This run uses the IHP SG13G2 PDK with a modified .lib file. The gates' delay, capacitance and power values were changed, so the results differ from those of the original IHP SG13G2. The other PDK files (.lef, .gds, wire RC) are unchanged.

--- config.mk ---
export PLATFORM = ihp-sg13g2
export DESIGN_NAME = fetch_unit
export DESIGN_NICKNAME = d
export VERILOG_FILES = /design/src/rtl/cpu_pkg.sv /design/src/rtl/fetch_unit.sv
export SDC_FILE = /design/constraint.sdc
export NUM_CORES = 1
export LEC_CHECK = 0
export ABC_CLOCK_PERIOD_IN_PS = 800
export BUFFER_PORTS_ARGS = -buffer_cell sg13g2_buf_2
export CORE_AREA = 24 24 87 90
export DETAILED_ROUTE_END_ITERATION = 8
export DIE_AREA = 0 0 111 114
export LIB_FILES = /design/modified/sg13g2_stdcell_typ_1p20V_25C.lib
export PLACE_DENSITY = 0.77
export SLEW_MARGIN = 10
export SYNTH_ARGS = -nofsm -noshare
export SYNTH_HDL_FRONTEND = slang
export SYNTH_SLANG_ARGS = --single-unit
--- constraint.sdc ---
create_clock -name clk -period 0.8 [get_ports clk]
set_input_delay 0.16 -clock clk [delete_from_list [all_inputs] [get_ports clk]]
set_output_delay 0.16 -clock clk [all_outputs]
set_load 0.02 [all_outputs]
--- src/rtl/cpu_pkg.sv ---
// Shared CPU definitions used by the fetch stage and by the decoder.
//   ADDR_W / OPC_W / OPR_W : PC, opcode and operand widths
//   HALT_OPC               : opcode that stops fetching once it has been issued
//   RESET_PC               : program counter value after reset
//   fetch_state_t          : fetch FSM state encoding (2 bits)
//   pc_inc()               : next sequential PC, wrapping modulo 2^ADDR_W
package cpu_pkg;

  localparam int ADDR_W = 4;
  localparam int OPC_W  = 4;
  localparam int OPR_W  = 4;

  localparam logic [OPC_W-1:0]  HALT_OPC = 4'hF;
  localparam logic [ADDR_W-1:0] RESET_PC = 4'h0;

  typedef enum logic [1:0] {
    FETCH  = 2'b00,
    ISSUE  = 2'b01,
    HALTED = 2'b10
  } fetch_state_t;

  // Sequential successor of a PC; the carry out of the top bit is dropped,
  // so the last address wraps to zero with no flag.
  function automatic logic [ADDR_W-1:0] pc_inc(input logic [ADDR_W-1:0] pc);
    return pc + {{(ADDR_W-1){1'b0}}, 1'b1};
  endfunction

endpackage

--- src/rtl/fetch_unit.sv ---
// Instruction fetch stage. Owns the program counter, addresses the program
// ROM, latches the ROM's combinational opcode/operand into an instruction
// register and hands it to decode/execute over a valid/ready handshake.
//
// Ports:
//   clk          rising-edge clock
//   rst_n        asynchronous active-low reset
//   pc_addr      current PC, drives the ROM address
//   rom_opcode   opcode read from ROM at pc_addr (combinational)
//   rom_operand  operand read from ROM at pc_addr (combinational)
//   ir_valid     instruction register holds an unconsumed instruction
//   ir_ready     downstream accepts the instruction this cycle
//   ir_opcode    latched opcode
//   ir_operand   latched operand
//   ir_pc        address the latched instruction was fetched from
//   jmp_en       redirect request from execute
//   jmp_addr     redirect target
//   halt         fetch has stopped on HALT_OPC
module fetch_unit
  import cpu_pkg::*;
#(
  parameter logic [OPC_W-1:0]  HALT_CODE = HALT_OPC,
  parameter logic [ADDR_W-1:0] RESET_ADDR = RESET_PC
) (
  input  logic              clk,
  input  logic              rst_n,
  output logic [ADDR_W-1:0] pc_addr,
  input  logic [OPC_W-1:0]  rom_opcode,
  input  logic [OPR_W-1:0]  rom_operand,
  output logic              ir_valid,
  input  logic              ir_ready,
  output logic [OPC_W-1:0]  ir_opcode,
  output logic [OPR_W-1:0]  ir_operand,
  output logic [ADDR_W-1:0] ir_pc,
  input  logic              jmp_en,
  input  logic [ADDR_W-1:0] jmp_addr,
  output logic              halt
);

  fetch_state_t      state_r;
  logic [ADDR_W-1:0] pc_r;
  logic              ir_valid_r;
  logic [OPC_W-1:0]  ir_opcode_r;
  logic [OPR_W-1:0]  ir_operand_r;
  logic [ADDR_W-1:0] ir_pc_r;
  logic              halt_r;

  logic handshake_s;
  assign handshake_s = ir_valid_r & ir_ready;

  // Fetch FSM together with the PC, instruction register and status flags.
  always_ff @(posedge clk or negedge rst_n) begin
    if (!rst_n) begin
      state_r      <= FETCH;
      pc_r         <= RESET_ADDR;
      ir_valid_r   <= 1'b0;
      ir_opcode_r  <= {OPC_W{1'b0}};
      ir_operand_r <= {OPR_W{1'b0}};
      ir_pc_r      <= {ADDR_W{1'b0}};
      halt_r       <= 1'b0;
    end else if (jmp_en) begin
      // A redirect beats everything: a handshake in the same cycle still
      // consumes the instruction, but no increment is applied and a pending
      // FETCH capture is dropped.
      state_r    <= FETCH;
      pc_r       <= jmp_addr;
      ir_valid_r <= 1'b0;
      halt_r     <= 1'b0;
    end else begin
      case (state_r)
        FETCH: begin
          // The ROM is combinational on pc_addr, so it is sampled in the
          // same cycle it is addressed.
          ir_opcode_r  <= rom_opcode;
          ir_operand_r <= rom_operand;
          ir_pc_r      <= pc_r;
          ir_valid_r   <= 1'b1;
          state_r      <= ISSUE;
        end
        ISSUE: begin
          if (handshake_s) begin
            ir_valid_r <= 1'b0;
            if (ir_opcode_r == HALT_CODE) begin
              // The HALT itself has now been issued; stop with pc unchanged.
              halt_r  <= 1'b1;
              state_r <= HALTED;
            end else begin
              pc_r    <= pc_inc(pc_r);
              state_r <= FETCH;
            end
          end else begin
            state_r <= ISSUE;
          end
        end
        HALTED: begin
          // Only a redirect or reset leaves this state.
          state_r    <= HALTED;
          ir_valid_r <= 1'b0;
          halt_r     <= 1'b1;
        end
        default: begin
          state_r    <= FETCH;
          ir_valid_r <= 1'b0;
          halt_r     <= 1'b0;
        end
      endcase
    end
  end

  assign pc_addr    = pc_r;
  assign ir_valid   = ir_valid_r;
  assign ir_opcode  = ir_opcode_r;
  assign ir_operand = ir_operand_r;
  assign ir_pc      = ir_pc_r;
  assign halt       = halt_r;

endmodule
--- ihp-sg13g2_excerpts/config.mk ---
# Excerpt of ihp-sg13g2/config.mk
# A value set with ?= is a default, which the design's own settings replace.
export DONT_USE_CELLS += \
sg13g2_lgcp_1 \
sg13g2_sighold \
sg13g2_slgcp_1 \
sg13g2_dfrbp_2
export CORE_MARGIN ?= 17.5
export PLACE_DENSITY ?= 0.65
export MIN_ROUTING_LAYER    ?= Metal2
export MAX_ROUTING_LAYER    ?= Metal5
--- ihp-sg13g2_excerpts/tech.lef ---
# Excerpt of ihp-sg13g2/lef/sg13g2_tech.lef
LAYER Metal2
  TYPE ROUTING ;
  DIRECTION VERTICAL ;
  PITCH 0.48 ;
  WIDTH 0.20 ;
END Metal2
LAYER Metal3
  TYPE ROUTING ;
  DIRECTION HORIZONTAL ;
  PITCH 0.42 ;
  WIDTH 0.20 ;
END Metal3
LAYER Metal4
  TYPE ROUTING ;
  DIRECTION VERTICAL ;
  PITCH 0.48 ;
  WIDTH 0.20 ;
END Metal4
LAYER Metal5
  TYPE ROUTING ;
  DIRECTION HORIZONTAL ;
  PITCH 0.42 ;
  WIDTH 0.20 ;
END Metal5
# Excerpt of ihp-sg13g2/lef/sg13g2_stdcell.lef
SITE CoreSite
  CLASS CORE ;
  SIZE 0.48 BY 3.78 ;
END CoreSite
--- ihp-sg13g2_excerpts/setRC.tcl ---
# Excerpt of ihp-sg13g2/setRC.tcl
# Resistance in kohm and capacitance in pF, per um of wire. Final timing uses extracted values instead.
set_layer_rc -layer Metal2 -resistance 2.53519E-03 -capacitance 1.69121E-04
set_layer_rc -layer Metal3 -resistance 1.54329E-03 -capacitance 1.82832E-04
set_layer_rc -layer Metal4 -resistance 6.31424E-04 -capacitance 1.66454E-04
set_layer_rc -layer Metal5 -resistance 6.84051E-04 -capacitance 8.57431E-05
set_wire_rc -signal -resistance 2.07259E-03 -capacitance 1.73072E-04
set_wire_rc -clock -resistance 2.48603E-03 -capacitance 1.44812E-04
--- ihp-sg13g2_excerpts/modified/cells.lib ---
/* modified .lib: these are not the original PDK's values */
/* An excerpt, not the whole library; the values are the modified ones that the flow read. Cells:
   for some kinds of gate, the type with the most instances after synthesis of the first run. Some
   cells of the worst setup path after layout of the first run are included. Delay tables are given
   for some arcs of that path, cut to the rows and columns near its slews and loads. The other
   tables are samples, cut to their first index points. Other cells, attributes and tables are
   omitted. */
/* /design/modified/sg13g2_stdcell_typ_1p20V_25C.lib (modified) */
library (sg13g2_stdcell_typ_1p20V_25C) {
  delay_model : table_lookup;
  capacitive_load_unit (1,pf);
  leakage_power_unit : "1pW";
  time_unit : "1ns";
  voltage_unit : "1V";
  nom_voltage : 1.2;
  power_lut_template (POWER_7x7ds1) {
    variable_1 : input_transition_time;
    variable_2 : total_output_net_capacitance;
  }
  lu_table_template (TIMING_DELAY_7x7ds1) {
    variable_1 : input_net_transition;
    variable_2 : total_output_net_capacitance;
  }
  power_lut_template (passive_POWER_7x1ds1) {
    variable_1 : input_transition_time;
  }
  cell (sg13g2_a221oi_1) {
    area : 14.5152;
    cell_leakage_power : 225.734;
    pin (Y) {
      direction : "output";
      function : "!((A1*A2)+(B1*B2)+C1)";
      max_capacitance : 0.3;
      timing () {
        related_pin : "A1";
        timing_sense : negative_unate;
        timing_type : combinational;
        cell_rise (TIMING_DELAY_7x7ds1) {
          index_1 ("0.0186, 0.0966");
          index_2 ("0.001, 0.0234");
          values ( \
            "0.10679, 0.30735", \
            "0.135137, 0.3378" \
          );
        }
      }
    }
    pin (A1) {
      direction : "input";
      capacitance : 0.00246224;
    }
    pin (A2) {
      direction : "input";
      capacitance : 0.00249205;
    }
    pin (B1) {
      direction : "input";
      capacitance : 0.00242736;
    }
    pin (B2) {
      direction : "input";
      capacitance : 0.00250709;
    }
    pin (C1) {
      direction : "input";
      capacitance : 0.0023704;
    }
  }
  cell (sg13g2_and4_1) {
    area : 14.5152;
    cell_leakage_power : 211.154;
    pin (X) {
      direction : "output";
      function : "(A*B*C*D)";
      max_capacitance : 0.3;
      timing () {
        related_pin : "A";
        timing_sense : positive_unate;
        timing_type : combinational;
        cell_rise (TIMING_DELAY_7x7ds1) {
          index_1 ("0.0186, 0.0966, 0.174");
          index_2 ("0.001, 0.0234, 0.039");
          values ( \
            "0.0841994, 0.145521, 0.179241", \
            "0.106456, 0.168286, 0.201946", \
            "0.124634, 0.187142, 0.221027" \
          );
        }
      }
    }
    pin (A) {
      direction : "input";
      capacitance : 0.00270154;
    }
    pin (B) {
      direction : "input";
      capacitance : 0.0028452;
    }
    pin (C) {
      direction : "input";
      capacitance : 0.00283996;
    }
    pin (D) {
      direction : "input";
      capacitance : 0.00284903;
    }
  }
  cell (sg13g2_buf_4) {
    area : 14.5152;
    pin (X) {
      direction : "output";
      function : "A";
      max_capacitance : 1.2;
      timing () {
        related_pin : "A";
        timing_sense : positive_unate;
        timing_type : combinational;
        cell_fall (TIMING_DELAY_7x7ds1) {
          index_1 ("0.0186, 0.0966");
          index_2 ("0.001, 0.0936");
          values ( \
            "0.0686891, 0.139311", \
            "0.10983, 0.181561" \
          );
        }
      }
    }
    pin (A) {
      direction : "input";
      capacitance : 0.00340598;
    }
  }
  cell (sg13g2_buf_8) {
    area : 23.5872;
    cell_leakage_power : 1627.82;
    pin (X) {
      direction : "output";
      function : "A";
      max_capacitance : 2.4;
    }
    pin (A) {
      direction : "input";
      capacitance : 0.00788052;
    }
  }
  cell (sg13g2_dfrbpq_1) {
    area : 48.9888;
    cell_leakage_power : 1240.55;
    pin (Q) {
      direction : "output";
      function : "IQ";
      max_capacitance : 0.3;
    }
    pin (CLK) {
      direction : "input";
      capacitance : 0.00329592;
      internal_power () {
        rise_power (passive_POWER_7x1ds1) {
          index_1 ("0.0186, 0.0966, 0.174");
          values ( \
            "0.00729089, 0.00703593, 0.00705335" \
          );
        }
      }
    }
    pin (D) {
      direction : "input";
      capacitance : 0.00168935;
    }
    pin (RESET_B) {
      direction : "input";
      capacitance : 0.00605313;
    }
    ff (IQ,IQN) {
      clear : "RESET_B'";
      clocked_on : "CLK";
      next_state : "D";
    }
  }
  cell (sg13g2_dfrbpq_2) {
    area : 50.8032;
    pin (Q) {
      direction : "output";
      function : "IQ";
      max_capacitance : 0.6;
      timing () {
        related_pin : "CLK";
        timing_sense : non_unate;
        timing_type : rising_edge;
        cell_rise (TIMING_DELAY_7x7ds1) {
          index_1 ("0.0186, 0.0966");
          index_2 ("0.001, 0.0468");
          values ( \
            "0.135658, 0.193788", \
            "0.166073, 0.224196" \
          );
        }
      }
    }
    pin (CLK) {
      direction : "input";
      capacitance : 0.00330708;
    }
    pin (D) {
      direction : "input";
      capacitance : 0.0016937;
    }
    pin (RESET_B) {
      direction : "input";
      capacitance : 0.00610556;
    }
    ff (IQ,IQN) {
      clear : "RESET_B'";
      clocked_on : "CLK";
      next_state : "D";
    }
  }
  cell (sg13g2_inv_1) {
    area : 5.4432;
    cell_leakage_power : 94.5048;
    pin (Y) {
      direction : "output";
      function : "!(A)";
      max_capacitance : 0.3;
      timing () {
        related_pin : "A";
        timing_sense : negative_unate;
        timing_type : combinational;
        cell_rise (TIMING_DELAY_7x7ds1) {
          index_1 ("0.0186, 0.0966, 0.174");
          index_2 ("0.001, 0.0234, 0.039");
          values ( \
            "0.0232381, 0.0959335, 0.144795", \
            "0.0450117, 0.143938, 0.194746", \
            "0.055889, 0.181964, 0.238698" \
          );
        }
      }
    }
    pin (A) {
      direction : "input";
      capacitance : 0.00272408;
    }
  }
  cell (sg13g2_mux2_1) {
    area : 18.144;
    cell_leakage_power : 472.971;
    pin (X) {
      direction : "output";
      function : "(!S*A0)+(S*A1)";
      max_capacitance : 0.3;
      timing () {
        related_pin : "A0";
        timing_sense : positive_unate;
        timing_type : combinational;
        cell_rise (TIMING_DELAY_7x7ds1) {
          index_1 ("0.0186, 0.0966");
          index_2 ("0.001, 0.0234, 0.039");
          values ( \
            "0.0699862, 0.132546, 0.171869", \
            "0.101446, 0.1643, 0.203709" \
          );
        }
      }
      internal_power () {
        related_pin : "S";
        rise_power (POWER_7x7ds1) {
          index_1 ("0.0186, 0.0966, 0.174");
          index_2 ("0.001, 0.0234");
          values ( \
            "0.00853216, 0.00888993", \
            "0.0084463, 0.00878593", \
            "0.00841698, 0.00869005" \
          );
        }
      }
    }
    pin (A0) {
      direction : "input";
      capacitance : 0.00269713;
    }
    pin (A1) {
      direction : "input";
      capacitance : 0.00279807;
    }
    pin (S) {
      direction : "input";
      capacitance : 0.0048988;
    }
  }
  cell (sg13g2_nand2_1) {
    area : 7.2576;
    cell_leakage_power : 106.432;
    pin (Y) {
      direction : "output";
      function : "!(A*B)";
      max_capacitance : 0.3;
    }
    pin (A) {
      direction : "input";
      capacitance : 0.00259734;
    }
    pin (B) {
      direction : "input";
      capacitance : 0.00268031;
    }
  }
  cell (sg13g2_nand3_1) {
    area : 9.072;
    pin (Y) {
      direction : "output";
      function : "!(A*B*C)";
      max_capacitance : 0.3;
      timing () {
        related_pin : "B";
        timing_sense : negative_unate;
        timing_type : combinational;
        cell_fall (TIMING_DELAY_7x7ds1) {
          index_1 ("0.0186, 0.0966, 0.174");
          index_2 ("0.001, 0.0234");
          values ( \
            "0.0426518, 0.150914", \
            "0.0634407, 0.178452", \
            "0.0771495, 0.203689" \
          );
        }
      }
    }
    pin (A) {
      direction : "input";
      capacitance : 0.00259179;
    }
    pin (B) {
      direction : "input";
      capacitance : 0.00270854;
    }
    pin (C) {
      direction : "input";
      capacitance : 0.00268125;
    }
  }
  cell (sg13g2_nor4_1) {
    area : 10.8864;
    cell_leakage_power : 118.717;
    pin (Y) {
      direction : "output";
      function : "!(A+B+C+D)";
      max_capacitance : 0.3;
    }
    pin (A) {
      direction : "input";
      capacitance : 0.00253874;
    }
    pin (B) {
      direction : "input";
      capacitance : 0.00255255;
    }
    pin (C) {
      direction : "input";
      capacitance : 0.00252648;
    }
    pin (D) {
      direction : "input";
      capacitance : 0.0024077;
    }
  }
  cell (sg13g2_nor4_2) {
    area : 21.7728;
    pin (Y) {
      direction : "output";
      function : "!(A+B+C+D)";
      max_capacitance : 0.6;
      timing () {
        related_pin : "C";
        timing_sense : negative_unate;
        timing_type : combinational;
        cell_rise (TIMING_DELAY_7x7ds1) {
          index_1 ("0.0186, 0.0966");
          index_2 ("0.001, 0.0468");
          values ( \
            "0.0759364, 0.3042", \
            "0.095587, 0.325882" \
          );
        }
      }
    }
    pin (A) {
      direction : "input";
      capacitance : 0.00489505;
    }
    pin (B) {
      direction : "input";
      capacitance : 0.00485959;
    }
    pin (C) {
      direction : "input";
      capacitance : 0.00482125;
    }
    pin (D) {
      direction : "input";
      capacitance : 0.00470387;
    }
  }
  cell (sg13g2_o21ai_1) {
    area : 9.072;
    cell_leakage_power : 158.3;
    pin (Y) {
      direction : "output";
      function : "!((A1+A2)*B1)";
      max_capacitance : 0.3;
      timing () {
        related_pin : "A2";
        timing_sense : negative_unate;
        timing_type : combinational;
        cell_rise (TIMING_DELAY_7x7ds1) {
          index_1 ("0.0186, 0.0966");
          index_2 ("0.001, 0.0234");
          values ( \
            "0.0701806, 0.259637", \
            "0.105477, 0.30239" \
          );
        }
      }
    }
    pin (A1) {
      direction : "input";
      capacitance : 0.0032704;
    }
    pin (A2) {
      direction : "input";
      capacitance : 0.00324038;
    }
    pin (B1) {
      direction : "input";
      capacitance : 0.00311334;
    }
  }
  cell (sg13g2_or2_1) {
    area : 9.072;
    cell_leakage_power : 202.215;
    pin (X) {
      direction : "output";
      function : "(A+B)";
      max_capacitance : 0.3;
      timing () {
        related_pin : "A";
        timing_sense : positive_unate;
        timing_type : combinational;
        cell_rise (TIMING_DELAY_7x7ds1) {
          index_1 ("0.0186, 0.0966, 0.174");
          index_2 ("0.001, 0.0234");
          values ( \
            "0.0614397, 0.133352", \
            "0.101948, 0.174431", \
            "0.128072, 0.201502" \
          );
        }
      }
    }
    pin (A) {
      direction : "input";
      capacitance : 0.00246875;
    }
    pin (B) {
      direction : "input";
      capacitance : 0.00229712;
    }
  }
  cell (sg13g2_xnor2_1) {
    area : 14.5152;
    cell_leakage_power : 453.807;
    pin (Y) {
      direction : "output";
      function : "!(A^B)";
      max_capacitance : 0.3;
      timing () {
        related_pin : "B";
        timing_sense : non_unate;
        timing_type : combinational;
        cell_fall (TIMING_DELAY_7x7ds1) {
          index_1 ("0.0186, 0.0966, 0.174");
          index_2 ("0.001, 0.0234, 0.039");
          values ( \
            "0.0375474, 0.123342, 0.180971", \
            "0.0607775, 0.15621, 0.214607", \
            "0.0749906, 0.184214, 0.245321" \
          );
        }
      }
      internal_power () {
        related_pin : "B";
        rise_power (POWER_7x7ds1) {
          index_1 ("0.0186, 0.0966, 0.174");
          index_2 ("0.001, 0.0234, 0.039");
          values ( \
            "0.00429552, 0.00427766, 0.00418021", \
            "0.00411343, 0.00419856, 0.00417788", \
            "0.00411645, 0.00420609, 0.0041764" \
          );
        }
      }
    }
    pin (A) {
      direction : "input";
      capacitance : 0.00500339;
    }
    pin (B) {
      direction : "input";
      capacitance : 0.0045286;
    }
  }
}
# results with the modified .lib
Yosys cells after proc, flatten, opt, wreduce, memory -nomap -nowiden:

Index checks and enable logic that the tools add are counted.

* reductions and logical operators: 6
* add/sub/neg operators: 1
* bitwise operators: 2
* eq/ne operators: 7
* muxes and demuxes: 15

Operators by type and width (number)
* $mux 4: 4
* $mux 2: 3
* $ne 3x3->1 const B: 2
* $pmux 2 s3: 1
* $reduce_and 3->1: 2
* $mux 1: 5
* $add 4x1->4 const B: 1
* $eq 4x4->1 const B: 1
* $ne 2x2->1 const B: 2
* $reduce_bool 2->1: 2
* $pmux 1 s3: 1
* $eq 2x1->1 const B: 1
* $eq 2x2->1 const B: 1
* $logic_not 2->1: 1
* $pmux 1 s2: 1
* $reduce_and 2->1: 1
* $and 1x1->1: 1
* $not 1->1: 1

* flip-flop bits (word level): 20
* bits of input ports: 16

Depth between registers and ports, before layout:

Gate-level depths: netlist of the first run.

* depth after elaboration: 5
* mapped depth: 4
* depth with buffers taken out: 4

Worst setup path after synthesis of the first run:

OpenSTA, ideal clock, no wires.

* kind: flip-flop to flip-flop
* start point: reg state_r[1]
* end point: reg ir_pc_r[0], in the netlist ir_pc[0]
* data required time: 702 ps
* cell stages (with the launch flop): 5
* setup slack: 72 ps
* arrival: 630 ps
* period minus slack after synthesis: 728 ps
* cells stage by stage: dfrbpq_1 -> or2_1 -> nor2_2 -> buf_8 -> mux2_1

* cells in the longest elaborated chain, start to end: 2

Ends and longest elaborated chain
* start: declaration: line fetch_unit.sv:40 `fetch_state_t state_r;`
* start signal: assignment: line fetch_unit.sv:54 `state_r <= FETCH;`
* start signal: assignment: line fetch_unit.sv:65 `state_r <= FETCH;`
* start signal: assignment: line fetch_unit.sv:78 `state_r <= ISSUE;`
* $logic_not 2->1: line fetch_unit.sv:70 `case (state_r)`
* $reduce_and 2->1 (no source line)
* end signal: assignment: line fetch_unit.sv:59 `ir_pc_r <= {ADDR_W{1'b0}};`
* end signal: assignment: line fetch_unit.sv:76 `ir_pc_r <= pc_r;`
* end: declaration: line fetch_unit.sv:45 `logic [ADDR_W-1:0] ir_pc_r;`

No other way between the ends.
A chain may end at the register's enable or synchronous reset.

Final worst setup path of the first run:

* start point: reg ir_valid_r, in the netlist ir_valid
* end point: reg pc_r[1], in the netlist pc_addr[1]

* cells in the longest elaborated chain, start to end: 3

Ends and longest elaborated chain
* start: declaration: line fetch_unit.sv:42 `logic ir_valid_r;`
* start signal: assignment: line fetch_unit.sv:56 `ir_valid_r <= 1'b0;`
* start signal: assignment: line fetch_unit.sv:67 `ir_valid_r <= 1'b0;`
* start signal: assignment: line fetch_unit.sv:77 `ir_valid_r <= 1'b1;`
* $and 1x1->1: line fetch_unit.sv:49 `assign handshake_s = ir_valid_r & ir_ready;`
* $reduce_bool 2->1 (no source line)
* $reduce_and 3->1 (no source line)
* end signal: assignment: line fetch_unit.sv:66 `pc_r <= jmp_addr;`
* end signal: assignment: line fetch_unit.sv:88 `pc_r <= pc_inc(pc_r);`
* end: declaration: line fetch_unit.sv:41 `logic [ADDR_W-1:0] pc_r;`

No other way between the ends.

Cells and area after synthesis of the first run, for the excerpt's cell types:

Cells by type
* dfrbpq_1: number 20, area 979.8 µm²
* mux2_1: number 12, area 217.7 µm²
* nand2_1: number 5, area 36.3 µm²
* xnor2_1: number 4, area 58.1 µm²
* o21ai_1: number 4, area 36.3 µm²
* nor4_1: number 3, area 32.7 µm²
* nand3_1: number 2, area 18.1 µm²
* buf_8: number 1, area 23.6 µm²
* a221oi_1: number 1, area 14.5 µm²
* and4_1: number 1, area 14.5 µm²
* or2_1: number 1, area 9.1 µm²
* inv_1: number 1, area 5.4 µm²
* other types (8): number 10, area 98.0 µm²
* all cells: number 65, area 1544.1 µm²

Cell delays on the worst setup path of the routed design of the first run:

Loads are pin plus wire capacitance. Wire resistance can move a delay away from a plain table lookup.

* kind: flip-flop to flip-flop
* launch clock arrival: 0.2205 ns

Arc by arc
* dfrbpq_2: pins CLK -> Q, edges rise -> rise, wire delay to the input 0.0000 ns, input transition 0.0711 ns, fanout 3, load capacitance 0.0137 pF, arc delay 0.1722 ns
* nand3_1: pins B -> Y, edges rise -> fall, wire delay to the input 0.0002 ns, input transition 0.0334 ns, fanout 1, load capacitance 0.0048 pF, arc delay 0.0654 ns
* buf_4: pins A -> X, edges fall -> fall, wire delay to the input 0.0000 ns, input transition 0.0511 ns, fanout 6, load capacitance 0.0314 pF, arc delay 0.1089 ns
* nor4_2: pins C -> Y, edges fall -> rise, wire delay to the input 0.0006 ns, input transition 0.0420 ns, fanout 1, load capacitance 0.0060 pF, arc delay 0.1067 ns
* xnor2_1: pins B -> Y, edges rise -> fall, wire delay to the input 0.0000 ns, input transition 0.0954 ns, fanout 1, load capacitance 0.0045 pF, arc delay 0.0754 ns
* o21ai_1: pins A2 -> Y, edges fall -> rise, wire delay to the input 0.0000 ns, input transition 0.0458 ns, fanout 1, load capacitance 0.0023 pF, arc delay 0.0937 ns

* arrival: 0.8437 ns
* data required time: 0.9157 ns
* setup slack: 0.0720 ns

# results with the modified .lib
==> results of run 1 <==
[power by group]
group	switching, µW	internal, µW
clock	226	81.0
sequential	52.2	980
combinational	179	132
[flip-flops by register name, indices dropped and copies added, names as in the netlist]
signal / flops
ir_opcode: 4
ir_operand: 4
ir_pc: 4
pc_addr: 4
state_r: 2
halt: 1
ir_valid: 1
[stage by stage]
stage	total power, µW	util	TNS [ns]	instance area (µm²)
6_report	1650	0.534	0	2030
5_1_grt	1750	0.534	0	2030
4_1_cts	1660	0.517	0	1970
3_5_place_dp	1360	0.505	-0.115	1920
3_3_place_gp	1350	0.505	0	1920
2_1_floorplan	1210	-	0	1540
[worst max-delay path: stages (launching register included)]
cell and delay [ns]:
dfrbpq_2 0.17, nand3_1 0.07, buf_4 0.11, nor4_2 0.11, xnor2_1 0.08, o21ai_1 0.09
[cell families after synthesis]
kind of cell              Yosys count  share of synthesized area
xor gates and xnor gates            4                     0.0376
muxes                              13                      0.154
buffers and inverters               3                     0.0235
and+or+nand+nor                    19                      0.112
AOI/OAI and AO/OA                   6                     0.0388
DFF                                20                      0.635
[placed cells by master, fill, tap and decap left out, types with 3 or more instances in the layout]
cell type	n
dfrbpq_1	17
buf_2	39
nand2_1	5
xnor2_1	4
nor4_2	3
buf_1	5
dfrbpq_2	3
mux2_1	12
buf_4	3
o21ai_1	4
[cell type report]
type                            instances  area share
Sequential cell                        20       0.485
Multi-Input combinational cell         42       0.276
Clock buffer                            5      0.0223
Inverter                                1     0.00268
Timing Repair Buffer                   44       0.214
[routing by layer]
metal | track usage | up-vias | wire length (µm)
Metal5 | 0 | - | 0
Metal4 | 0 | 0 | 17
Metal3 | 0.0645 | 4 | 1520
Metal2 | 0.0976 | 285 | 1750
Metal1 | - | 338 | -
[path summary, 6_finish.rpt]
path                                      end           from  cells past startpoint
worst max-delay path               pc_addr[1]       ir_valid                      5
worst min-delay path               pc_addr[0]    jmp_addr[0]                      3
worst max register to register     pc_addr[1]       ir_valid                      5
worst min register to register  ir_operand[1]  ir_operand[1]                      1
max in group asynchronous        ir_opcode[2]          rst_n                      2
min in group asynchronous                halt          rst_n                      1
[timing repair]
item / in CTS / in global routing
setup buffers: 0 / 2
setup endpoints to repair: 0 / 17
resized for setup: 0 / 6
hold buffers: 0 / 0
==> run_results.csv, run 1 <==
group,metric,value,unit
yosys,synth_fp_nets,81,
global_route,antenna_found_initial,0,
floorplan,initial_core_util,0.406,
placed_design,hpwl,2.68,mm
sta,drv_fanout,0,
floorplan,io_pins,34,
power,vdd_drop_max,3.21,mV
floorplan,dieArea,0.0127,mm²
detailed_routing,drt_iter0_markers,28,
sta,fin_skew,0.00456,ns
detailed_routing,first_pass_iters,4,
floorplan,tapCellCount,0,
global_route,grt_overflow,0,
worst_setup_path,crit_fanout,6,
placed_design,dp_slack,-0.0452,ns
yosys,ys_top_cells_by_area,"dfrbpq_1 (63%), mux2_1 (14%), xnor2_1 (3.8%)",
yosys,ys.flop_type,"dfrbpq_1",
yosys,postSynthCellCount,65,
worst_setup_path,required,0.92,ns
outcome,outcome,"finished clean",
detailed_routing,ant_nets,0,
yosys,synth_cell_types,20,
sta,worst_pin_slew,0.148,ns
floorplan,die_w,111,µm
sta,fmax,1.37,GHz
cts,clk_pin_slew_worst_paths,0.07,ns
sta,slew_headroom,0.941,
cts,cts_inserted_buffers,5,
hold_path,worstHoldPathType,"input port to flop",
sta,rsz0062_at_grt,"no",
cells_and_area,diodes,0,
yosys,syn_area,0.00154,mm²
sta,fin_crit,0.728,ns
yosys,syn_area_per_cell,23.8,µm²
power,p_leak,0.244,µW
detailed_routing,routed_wl,3.29,mm
sta,setup_violations,0,
yosys,synth_seq_cells,20,
sta,drv_slew,0,
placed_design,dpl.cell_count,105,
yosys,yosys_warnings,1,
global_route,grt_pass1_wl,4.98,mm
sta,fin_hold_ws,0.0951,ns
worst_setup_path,reg2reg_slack,0.07,ns
cts,clock_latency,0.22,ns
detailed_routing,vias,627,
floorplan,die_height,114,µm
placed_design,port_buffers,33,
cts,cts_tree,"done",
yosys,synth_top_cell_by_area,"dfrbpq_1",
global_route,grt_max_degree,9,
cells_and_area,nNetsFinal,130,
cts,ctsLongestPathBuffers,2,
sta,hold_violations,0,
yosys,yosysSeqAreaShare,0.635,
global_route,grt_pass1_vias,678,
sta,post-route-period-util,0.910,
cells_and_area,fillers,219,
placed_design,gp_congestion,0.554,
detailed_routing,vias_per_cell,5.60,
cts,cts_root_buffer,"buf_2",
cells_and_area,multiInputGateArea,561,µm²
power,power_density,813,mW/mm²
worst_setup_path,endpoint_kind,"flop",
worst_setup_path,startpoint_type,"flop",
run,drv_cap,0,
yosys,synth_top_area_frac,0.635,
detailed_routing,wl_per_cell,29.3,µm
floorplan,num_rows,16,
cells_and_area,seq_area,985,µm²
floorplan,core,0.00380,mm²
sta,setup_slack,0.0720,ns
global_route,track_usage,0.0394,
cts,clock-sinks,20,
cells_and_area,layout.cells.non_filler,112,
yosys,synthTopCellsByCount,"dfrbpq_1 (20), mux2_1 (12), nand2_1 (5)",
cells_and_area,area_delta_synth_final,31.6,%
yosys,synth.most_common_cell,"dfrbpq_1",
worst_setup_path,path_class,"flop to flop",
cells_and_area,drive_above_1_share,0.464,
worst_setup_path,arrival,0.84,ns
cts,cts_max_level,2,
detailed_routing,drc,0,
Power figures use the tool's default switching activity.
==> run 2, diff against run 1 <==
--- a/config.mk
+++ b/config.mk
@@ -7,11 +7,12 @@
 export LEC_CHECK = 0
 export ABC_CLOCK_PERIOD_IN_PS = 800
 export BUFFER_PORTS_ARGS = -buffer_cell sg13g2_buf_2
+export CAP_MARGIN = 0
 export CORE_AREA = 24 24 87 90
 export DETAILED_ROUTE_END_ITERATION = 8
 export DIE_AREA = 0 0 111 114
 export LIB_FILES = /design/modified/sg13g2_stdcell_typ_1p20V_25C.lib
-export PLACE_DENSITY = 0.77
+export PLACE_DENSITY = 0.63
 export SLEW_MARGIN = 10
 export SYNTH_ARGS = -nofsm -noshare
 export SYNTH_HDL_FRONTEND = slang
# results with the modified .lib
==> run 2 against run 1 <==
Against the previous run:
- non-clock buffer count increased by 3
- total power fell by 0.46%
- sequential power about the same
- global-route usage decreased by 0.20 points
- register-to-register slack worse by 0.05 ns
- clock-buffer cell count stayed put
- highest routed layer is now Metal3
- sequential share of layout area shrank 1.1 points
- hold slack improved by 0.0099 ns
- cell area is 2.2% higher
- first-iteration DRC count fell by 36%
==> run_results.csv, run 2 (synthesis results as in run 1) <==
group,metric,value,unit
outcome,outcome,"finished clean",
floorplan,die_w,111,µm
global_route,grt_pass1_wl,4.89,mm
detailed_routing,vias,645,
floorplan,core,0.00380,mm²
worst_setup_path,cpPeakStageDelay,0.17,ns
floorplan,die_height,114,µm
sta,setup_violations,0,
worst_setup_path,endpoint_kind,"flop",
sta,fmax,1.29,GHz
cells_and_area,layout_commonest_cell,"buf_2",
global_route,grt_pass1_vias,715,
cts,cts_root_buffer,"buf_2",
floorplan,initial_core_util,0.406,
global_route,grt_max_degree,9,
worst_setup_path,crit_fanout,4,
cts,clock_latency,0.22,ns
sta,rsz0062_at_grt,"yes",
cells_and_area,area_delta_synth_final,34.5,%
cells_and_area,layout_common_cells,"buf_2 (39), dfrbpq_1 (18), mux2_1 (12)",
worst_setup_path,reg2reg_slack,0.02,ns
cts,cts_max_level,2,
sta,fin_tns_setup,0,ns
cells_and_area,drive_above_1_share,0.452,
sta,fin_hold_ws,0.105,ns
sta,fin_crit,0.775,ns
sta,drv_slew,0,
worst_setup_path,path_cells,"nand3_1 -> buf_4 -> nor4_2 -> xnor2_1 -> o21ai_1",
sta,setup_slack,0.0249,ns
worst_setup_path,startpoint_type,"flop",
cts,cts_hold_buf,0,
detailed_routing,metal2Wirelength,1.77,mm
worst_setup_path,path_class,"flop to flop",
detailed_routing,drt_iter0_markers,18,
cts,cts_inserted_buffers,5,
sta,post-route-period-util,0.969,
global_route,antenna_found_initial,0,
power,vdd_drop_max,5.13,mV
detailed_routing,ant_nets,0,
cells_and_area,nNetsFinal,133,
placed_design,port_buffers,33,
power,p_leak,0.239,µW
detailed_routing,metal3WireLength,1.52,mm
cts,clock-sinks,20,
worst_setup_path,r2r-start,"ir_valid",
detailed_routing,wl_per_cell,28.6,µm
worst_setup_path,slowest_stage,"dfrbpq_2",
detailed_routing,drc,0,
cells_and_area,diodes,0,
cts,cts_tree,"done",
detailed_routing,vias_per_cell,5.61,
cts,clk_pin_slew_worst_paths,0.08,ns
sta,worst_pin_slew,0.154,ns
sta,hold_violations,0,
sta,slew_headroom,0.939,
hold_path,worstHoldPathType,"input port to flop",
detailed_routing,metal4_length,0,µm
sta,drv_fanout,0,
sta,fin_skew,0.0102,ns
placed_design,dp_slack,-0.0230,ns
worst_setup_path,cp-endpoint,"pc_addr[2]",
placed_design,gp_congestion,0.531,
cts,ctsLongestPathBuffers,2,
worst_setup_path,r2r-end,"pc_addr[2]",
worst_setup_path,arrival,0.88,ns
placed_design,hpwl,2.60,mm
floorplan,io_pins,34,
worst_setup_path,critPathLaunch,"ir_valid",
worst_setup_path,worstRegToRegCells,5,
floorplan,tapCellCount,0,
run,drv_cap,0,
floorplan,num_rows,16,
floorplan,dieArea,0.0127,mm²
detailed_routing,first_pass_iters,4,
global_route,grt_overflow,0,
global_route,track_usage,0.0375,
power,power_density,791,mW/mm²
worst_setup_path,required,0.90,ns
detailed_routing,routed_wl,3.29,mm
run 2: changes by cell type in the layout (fill, tap and decap cells not counted):
cell | before | now
nor3_2 | 0 | 1
nor3_1 | 1 | 0
buf_1 | 5 | 8
buf_8 | 2 | 4
dfrbpq_1 | 17 | 18
dfrbpq_2 | 3 | 2
buf_4 | 3 | 1
run 2: through the flow:
| stage | cells | util | area [µm²] | total power [µW] |
|---|---|---|---|---|
| 2_1_floorplan | 65 | - | 1540 | 1210 |
| 3_3_place_gp | 106 | 0.513 | 1950 | 1360 |
| 3_5_place_dp | 106 | 0.513 | 1950 | 1360 |
| 4_1_cts | 111 | 0.525 | 2000 | 1670 |
| 5_1_grt | 115 | 0.546 | 2080 | 1730 |
| 6_report | 115 | 0.546 | 2080 | 1640 |
run 2: cell type report:
class	count	area (µm²)
fill	219	1730
clock buffer	5	45.4
inverter	1	5.44
multi-input combinational	42	568
sequential	20	983
timing repair buffer	47	475
run 2: per-layer routing:
metal	vias to the layer above	part of all wire	global-route usage
Metal5	-	0	0
Metal4	0	0	0
Metal3	0	0.46	0.0631
Metal2	296	0.54	0.0902
Metal1	349	-	-
run 2: where the power goes:
group / internal (µW) / switching (µW)
clock: 81.1 / 219
sequential: 980 / 49.7
combinational: 136 / 178
run 2: worst min-delay path by stage:
stage                startpoint          to  slack, ns  cells past startpoint
global placement       ir_valid    ir_valid       0.25                      2
CTS                 jmp_addr[3]  pc_addr[3]       0.09                      3
detailed placement     ir_valid    ir_valid       0.25                      2
floorplan                 rst_n        halt       0.24                      0
global route        jmp_addr[3]  pc_addr[3]       0.08                      3
finish              jmp_addr[3]  pc_addr[3]       0.11                      3
run 2: worst max-delay path, delay by kind of cell (launching register included):
family          cells  cell delay [ns]
simple gates        2             0.21
flops               1             0.17
buf+inv             1             0.11
compound gates      1             0.10
xor+xnor            1             0.08
run 2: timing repair:
item | in CTS | in global routing
setup buffers | 0 | 4
gates resized for setup | 0 | 7
endpoints found under the setup margin | 0 | 13
